$ cat src/rtl/homo_result_reader_pkg.sv
// Shared definitions for the homomorphic result reader: default sizes and
// the bit layout software uses when it packs the status flags into a word.
package homo_result_reader_pkg;

    localparam int HRR_DW    = 32;
    localparam int HRR_DEPTH = 16;
    localparam int HRR_AW    = 4;

    localparam int STAT_EMPTY_BIT     = 0;
    localparam int STAT_FULL_BIT      = 1;
    localparam int STAT_OVERFLOW_BIT  = 2;
    localparam int STAT_UNDERFLOW_BIT = 3;

    // Pack the four status flags into the CPU-visible nibble.
    function automatic logic [3:0] pack_status(
        input logic empty,
        input logic full,
        input logic overflow,
        input logic underflow
    );
        logic [3:0] s;
        s                     = 4'b0000;
        s[STAT_EMPTY_BIT]     = empty;
        s[STAT_FULL_BIT]      = full;
        s[STAT_OVERFLOW_BIT]  = overflow;
        s[STAT_UNDERFLOW_BIT] = underflow;
        return s;
    endfunction

endpackage

$ cat src/rtl/homo_result_reader_sync_fifo.sv
// Synchronous FIFO: storage, pointers, registered occupancy and the
// push/pop acceptance rules. A push into a full FIFO is still accepted
// when a pop is accepted in the same cycle; a pop on empty is refused
// even if a push arrives together with it (no bypass).
module sync_fifo
    import homo_result_reader_pkg::*;
#(
    parameter int DEPTH = HRR_DEPTH,
    parameter int DW    = HRR_DW,
    parameter int AW    = HRR_AW
) (
    input  logic          i_clk,
    input  logic          i_rst_n,
    input  logic          i_push,
    input  logic [DW-1:0] i_wdata,
    input  logic          i_pop,
    output logic [DW-1:0] o_rdata,
    output logic          o_push_ok,
    output logic          o_pop_ok,
    output logic [AW:0]   o_count,
    output logic          o_empty,
    output logic          o_full
);

    localparam logic [AW:0] C_DEPTH = (AW+1)'(DEPTH);

    logic [DW-1:0] r_mem [DEPTH];
    logic [AW-1:0] r_wr_ptr;
    logic [AW-1:0] r_rd_ptr;
    logic [AW:0]   r_count;
    logic          r_empty;
    logic          r_full;

    logic          w_push_ok;
    logic          w_pop_ok;
    logic [AW:0]   w_count_nxt;

    // Acceptance of this cycle's push/pop and the resulting occupancy.
    always_comb begin
        w_pop_ok    = 1'b0;
        w_push_ok   = 1'b0;
        w_count_nxt = r_count;
        w_pop_ok    = i_pop && !r_empty;
        w_push_ok   = i_push && (!r_full || w_pop_ok);
        case ({w_push_ok, w_pop_ok})
            2'b10:   w_count_nxt = r_count + (AW+1)'(1);
            2'b01:   w_count_nxt = r_count - (AW+1)'(1);
            default: w_count_nxt = r_count;
        endcase
    end

    // Storage write; contents are left untouched by reset.
    always_ff @(posedge i_clk) begin
        if (i_rst_n && w_push_ok) begin
            r_mem[r_wr_ptr] <= i_wdata;
        end
    end

    // Pointers and registered occupancy/empty/full; pointers wrap naturally.
    always_ff @(posedge i_clk) begin
        if (!i_rst_n) begin
            r_wr_ptr <= '0;
            r_rd_ptr <= '0;
            r_count  <= '0;
            r_empty  <= 1'b1;
            r_full   <= 1'b0;
        end else begin
            if (w_push_ok) begin
                r_wr_ptr <= r_wr_ptr + AW'(1);
            end
            if (w_pop_ok) begin
                r_rd_ptr <= r_rd_ptr + AW'(1);
            end
            r_count <= w_count_nxt;
            r_empty <= (w_count_nxt == (AW+1)'(0));
            r_full  <= (w_count_nxt == C_DEPTH);
        end
    end

    assign o_rdata   = r_mem[r_rd_ptr];
    assign o_push_ok = w_push_ok;
    assign o_pop_ok  = w_pop_ok;
    assign o_count   = r_count;
    assign o_empty   = r_empty;
    assign o_full    = r_full;

endmodule

$ cat src/rtl/homo_result_reader.sv
// Consumer end of the homomorphic core's output stream. Buffers words in a
// FIFO, exposes a latency-1 registered read port to the CPU, and keeps
// sticky overflow/underflow flags plus a running accepted-word total.
module homo_result_reader
    import homo_result_reader_pkg::*;
#(
    parameter int DEPTH = HRR_DEPTH,
    parameter int AW    = HRR_AW,
    parameter int DW    = HRR_DW
) (
    input  logic          CLK,
    input  logic          RST,
    input  logic [DW-1:0] in_data,
    input  logic          in_we,
    input  logic          rd_req,
    output logic [DW-1:0] rd_data,
    output logic          rd_valid,
    input  logic          flag_clr,
    output logic [AW:0]   count,
    output logic          empty,
    output logic          full,
    output logic          overflow,
    output logic          underflow,
    output logic [31:0]   total
);

    logic [DW-1:0] w_fifo_rdata;
    logic          w_push_ok;
    logic          w_pop_ok;
    logic [AW:0]   w_count;
    logic          w_empty;
    logic          w_full;
    logic          w_ovf_set;
    logic          w_udf_set;

    logic [DW-1:0] r_rd_data;
    logic          r_rd_valid;
    logic          r_overflow;
    logic          r_underflow;
    logic [31:0]   r_total;

    sync_fifo #(
        .DEPTH (DEPTH),
        .DW    (DW),
        .AW    (AW)
    ) u_fifo (
        .i_clk     (CLK),
        .i_rst_n   (RST),
        .i_push    (in_we),
        .i_wdata   (in_data),
        .i_pop     (rd_req),
        .o_rdata   (w_fifo_rdata),
        .o_push_ok (w_push_ok),
        .o_pop_ok  (w_pop_ok),
        .o_count   (w_count),
        .o_empty   (w_empty),
        .o_full    (w_full)
    );

    // Flag-setting events: a refused write or a refused read this cycle.
    always_comb begin
        w_ovf_set = 1'b0;
        w_udf_set = 1'b0;
        w_ovf_set = in_we && !w_push_ok;
        w_udf_set = rd_req && !w_pop_ok;
    end

    // Registered read port: one-cycle valid pulse, data held between pops.
    always_ff @(posedge CLK) begin
        if (!RST) begin
            r_rd_data  <= '0;
            r_rd_valid <= 1'b0;
        end else begin
            r_rd_valid <= w_pop_ok;
            if (w_pop_ok) begin
                r_rd_data <= w_fifo_rdata;
            end
        end
    end

    // Sticky flags; a new event in the same cycle as a clear wins.
    always_ff @(posedge CLK) begin
        if (!RST) begin
            r_overflow  <= 1'b0;
            r_underflow <= 1'b0;
        end else begin
            if (w_ovf_set) begin
                r_overflow <= 1'b1;
            end else if (flag_clr) begin
                r_overflow <= 1'b0;
            end
            if (w_udf_set) begin
                r_underflow <= 1'b1;
            end else if (flag_clr) begin
                r_underflow <= 1'b0;
            end
        end
    end

    // Accepted-word counter; wraps silently at 2^32.
    always_ff @(posedge CLK) begin
        if (!RST) begin
            r_total <= 32'd0;
        end else if (w_push_ok) begin
            r_total <= r_total + 32'd1;
        end
    end

    assign rd_data   = r_rd_data;
    assign rd_valid  = r_rd_valid;
    assign count     = w_count;
    assign empty     = w_empty;
    assign full      = w_full;
    assign overflow  = r_overflow;
    assign underflow = r_underflow;
    assign total     = r_total;

endmodule

$ cat config.mk
export PLATFORM = ihp-sg13g2
export DESIGN_NAME = homo_result_reader
export DESIGN_NICKNAME = d
export VERILOG_FILES = /design/src/rtl/homo_result_reader_pkg.sv /design/src/rtl/homo_result_reader_sync_fifo.sv /design/src/rtl/homo_result_reader.sv
export SDC_FILE = /design/constraint.sdc
export NUM_CORES = 1
export LEC_CHECK = 0
export CORE_ASPECT_RATIO = 1.1
export CORE_MARGIN = 20
export CORE_UTILIZATION = 44
export DETAILED_ROUTE_END_ITERATION = 8
export DONT_BUFFER_PORTS = 1
export REMOVE_ABC_BUFFERS = 1
export SYNTH_ARGS = -nofsm -noshare
export SYNTH_HDL_FRONTEND = slang
export SYNTH_SLANG_ARGS = --single-unit
$ cat constraint.sdc
create_clock -name CLK -period 1.2 [get_ports CLK]
set_input_delay 0.18 -clock CLK [delete_from_list [all_inputs] [get_ports CLK]]
set_output_delay 0.18 -clock CLK [all_outputs]
set_load 0.01 [all_outputs]
# == Yosys cells after proc, flatten, opt, wreduce, memory -nomap -nowiden ==
# Memory sizes are Yosys's and may differ from the RTL's. A register that Yosys moved wholly into a read port is not among the register bits.
# Cells that the tools add are included.
# classes
mux,6
eq_ne,3
addsub,5
reduce_logical,14
# ops
op,count
adder 32 x 1 -> 32 bit (second input constant),1
one-hot mux 5 bit (2 select lines),1
adder 4 x 1 -> 4 bit (second input constant),2
adder 5 x 1 -> 5 bit (second input constant),1
equality test 5 bit (second input constant),1
logical AND 1 bit,5
logical NOT 1 bit,5
logical NOT 5 bit,1
two-way mux 1 bit,5
subtractor 5 x 1 -> 5 bit (second input constant),1
nonzero test 2 bit,2
equality test 2 x 1 -> 1 bit (second input constant),1
equality test 2 bit (second input constant),1
logical OR 1 bit,1
# word_totals
output_inout_bits,74
ff_bits,50
ramBits,512
elab_cells,38
n_memories,1
# mem_list
name,words,width,read_ports,rd_clocked_by_memory_dff,wr,line_no,source
u_fifo.r_mem,16,32,1,1,1,homo_result_reader_sync_fifo.sv:27,logic [DW-1:0] r_mem [DEPTH];

# == Depth between registers and ports, before layout ==
# logic_depth
ltp_word,7
depth_mapped,10
depth_no_buf,5

# == By module ==
# From an unflattened synthesis, not the netlist that was laid out.
# hier_totals
hier_cells,1902
area_unflattened_um2,50838.8
# by_module_without_submodules
module,area_per_inst_um2,seq_area_each_um2,cells_per_inst,n_inst
sync_fifo,45016.5,26013.1,1567,1
homo_result_reader,5822.3,3282.2,335,1

# == Worst setup path after synthesis ==
# OpenSTA, ideal clock, no wires.
# synth_timing
kind,reg-to-reg
startpoint,register u_fifo.r_empty (netlist: u_fifo.o_empty)
endpoint,memory u_fifo.r_mem[15][10] (netlist name)
setup_ns,0.118
arrival_time_ns,1.230
n_path_buf,5
synth_period_minus_slack_ns,1.348
path_stages_with_launch,11
setup_slack_ns,-0.148
path_cell_list,dfrbpq_1 -> nand2b_2 -> buf_8 -> a21oi_2 -> buf_8 -> and4_1 -> buf_8 -> nand3_1 -> buf_4 -> buf_16 -> mux2_1
# synth_between
elab_chain_cells,7
# synth_lines
element,line_no,source
"start, declared",homo_result_reader_sync_fifo.sv:31,logic r_empty;
"start signal, assigned",homo_result_reader_sync_fifo.sv:75,r_empty <= (w_count_nxt == (AW+1)'(0));
logical NOT 1 bit,homo_result_reader_sync_fifo.sv:43,w_pop_ok = i_pop && !r_empty;
logical AND 1 bit,homo_result_reader_sync_fifo.sv:43,
logical OR 1 bit,homo_result_reader_sync_fifo.sv:44,w_push_ok = i_push && (!r_full || w_pop_ok);
logical AND 1 bit,homo_result_reader_sync_fifo.sv:44,
logical AND 1 bit,homo_result_reader_sync_fifo.sv:54,if (i_rst_n && w_push_ok) begin
two-way mux 1 bit,homo_result_reader_sync_fifo.sv:54,
two-way mux 1 bit (not written as such),homo_result_reader_sync_fifo.sv:55,r_mem[r_wr_ptr] <= i_wdata;
"end, declared",homo_result_reader_sync_fifo.sv:27,
# No other way between the ends.

# == Final worst setup path ==
# layout_timing
startpoint,register u_fifo.r_empty (netlist: u_fifo.o_empty)
endpoint,memory u_fifo.r_mem[13][20] (netlist name)
# Same word-level chain as after synthesis.

==> results.md <==
* Critical Path Fanout Max at 8
* Worst-path clk slew at 20 ps
* # Taps at 0
* Worst-Margin Slew at about 360 ps
* Leakage at 3510 nW
* Final Hold Vio Count at 15
* Crit end category: flop
* Number of port buffers at 0
* Final setup margin at -152 ps
* Antenna-violating nets left at 0
* Post-DP HPWL at ~67000 um
* Hold_sp: in_data[10]
* Global-route wire length before repair at ~140000 um
* H-tree depth at 4
* Drt drc at 0
* Sw Pwr at just over 8 mW
* Power density cells at between 800 and 900 nW/um^2
* Layout Nets at between 2000 and 3000
* Main area contributors after synthesis: dfrbpq_1 58%, mux2_1 20%, mux4_1 9.8%
* Number of global-route vias before repair at 17600
* Initial antenna violation count at 0
* Floorplan Core Area at between 100000 and 150000 um^2
* Final setup viols at roughly 430
* Worst-Skew Late Latency at ~340 ps
* Seq pwr share at between 50% and 60%
* Crit path time final at 1350 ps
* Fmax at approximately 0.74 GHz
* Share of post-route cells with drive strength above 1 at 13.0%
* CTS tree: built
* Die Ht at roughly 400 um
* Full die area at roughly 140000 um^2
* Synthesis-to-finish area growth at 28.8%
* CP required at between 1000 and 1500 ps
* # rows at 92
* Critical R2R Launch: u_fifo.o_empty$_SDFF_PN1_
* Gr usage total at under 10%
* Post-Syn Instances at 1849
* Worst Hold Class: primary input to flop
* CP Class: flop to flop
* Setup slack, reg-to-reg at -150 ps
* Synth top area share at 58.3%
* Top-count cell post-synth: dfrbpq_1
* Worst Skew at between 10 and 15 ps
* Synth Flop Type: dfrbpq_1
* Root Driver: buf_16
* YS warnings at 1
* Startpoint type of the worst setup path: flop
* Commonest cells in the synthesized netlist: 594 x dfrbpq_1, 546 x mux2_1, 128 x mux4_1
* DRT Wirelength at approximately 94000 um
* Initial core utilization at about 45%
* Pre-CTS setup slack at -160 ps
* Critical Path AT at 1570 ps
* Worst Setup SP: u_fifo.o_empty$_SDFF_PN1_
* TritonCTS Sinks at between 500 and 600
* RSZ-0062 raised after global routing: yes
* Initial DRC count at ~710
* Worst vdd ir at around 0.011 V
* Combinational fraction of design power at under 10%
* Post-synthesis sequential area ratio at approximately three fifths
* Period Utilization, post-route at 113%
* Final Max Slew Viols at 0
* Total grt overflow at 0
* Fin area at ~64000 um^2
* DR WL/cell at approximately 34 um
* Largest net degree at the start of global routing at 17
* Mapped Area at ~50000 um^2
* Relative slew slack at 85.6%
* Die Wd at roughly 360 um
* Clk pwr share at roughly a third
* GPL Wtd Cong at between 0.5 and 0.6
* Yosys cell types at 37
* Total clock buffers created by CTS at 92
* Internal at between 40 and 50 mW
* DR pass1 iterations at 4
* Max-cap viol count at 0
* Mapped Avg Cell Area at about 27 um^2
* Status: finished with violations
* DR vias/cell at about 5.9
* PnR Total Power at ~52 mW
* Flops & latches, synth at ~590
* Post-DP Area at around 56000 um^2
* Cell taking the most area after synthesis: dfrbpq_1
* Switching share of total power at between 15 and 20%
* Io pins at between 100 and 150
* Violated checks: hold timing, fanout limit, setup timing
* CTS Buffer Depth at 3
* N_diodes at 0
* Max-fanout violation count at 3
* Tightest hold margin at -28.4 ps
* Via count at roughly 16000
-- per-stage QoR --
step           hold slack (ps)  instances  util [%]  setup TNS (ps)
6_report                 -28.4       2757      57.6          -28210
5_1_grt                   -103       2757      57.6          -66840
4_1_cts                   -103       2661      55.8          -22080
3_5_place_dp               253       2507      50.3          -34020
3_3_place_gp               262       2507      50.3          -23800
2_1_floorplan              244       2223         -         -614420
-- power by group through the flow --
stage          clock network, mW  logic (mW)  registers, mW
6_report                    17.9        4.40           29.7
5_1_grt                     18.7        4.70           29.8
4_1_cts                     18.0        4.16           29.7
3_5_place_dp                   0        3.87           29.9
3_3_place_gp                   0        3.84           29.8
2_1_floorplan                  0        3.69           29.9
-- area by class of cell --
type,instances,area (um^2)
sequential,594,29100
fill,5291,47200
inverter,8,43.5
clock buffer,98,4450
tie,594,4310
multi-input combinational,1027,18300
timing repair buffer,436,8040
-- cell families after synthesis --
group | synth area share, %
multiplexers | 29.6
flip-flops | 58.3
buffers and inverters | 5.14
AND/OR/NAND/NOR | 3.85
AO/OA/AOI/OAI | 1.95
XOR/XNOR | 1.11
other | 0.0145
-- path summary, 6_finish.rpt --
path,cells after the start,endpoint
max,8,u_fifo.r_mem[13][20]$_DFFE_PP_
min,1,u_fifo.r_mem[12][10]$_DFFE_PP_
max reg2reg,8,u_fifo.r_mem[13][20]$_DFFE_PP_
min reg2reg,1,u_fifo.r_mem[6][28]$_DFFE_PP_
-- placed cells by master, fill, tap and decap left out, types with 37 or more instances in the layout --
cell type      count
buf_1            172
mux2_1           546
dfrbpq_1         591
tiehi            594
nor2_1            48
buf_16           169
mux4_1           128
nand2_1           42
buf_8             98
dlygate4sd3_1     37
-- worst max-delay path: stages, from the launching register on --
cell and delay (ps):
dfrbpq_2 190, nor2b_2 60, o21ai_1 120, nor3_2 210, nand4_1 200, buf_4 160
buf_16 100, buf_8 80, mux2_1 120
-- layer usage --
metal   wire (um)  vias up  global-route usage, %
Metal1          -     8533                      -
Metal2      49600     7531                   19.7
Metal3      43600      145                   14.4
Metal4        951        2                      0
Metal5         42        -                      0
-- what timing repair did --
item / in CTS / in global routing
hold buffers: 34 / 3
resized for setup: 80 / 136
endpoints found under the setup margin: 452 / 565
pin swaps: 11 / 32
hold endpoints to repair: 514 / 47
setup buffers: 22 / 37
-- registers in the layout (all words and copies together), names as in the netlist --
name             cells
underflow            1
u_fifo.o_count       5
total               32
u_fifo.r_wr_ptr      4
u_fifo.r_rd_ptr      4
overflow             1
u_fifo.o_full        1
u_fifo.o_empty       1
rd_data             32
u_fifo.r_mem       512
rd_valid             1
No activity file was read; power rests on OpenSTA's default activity.
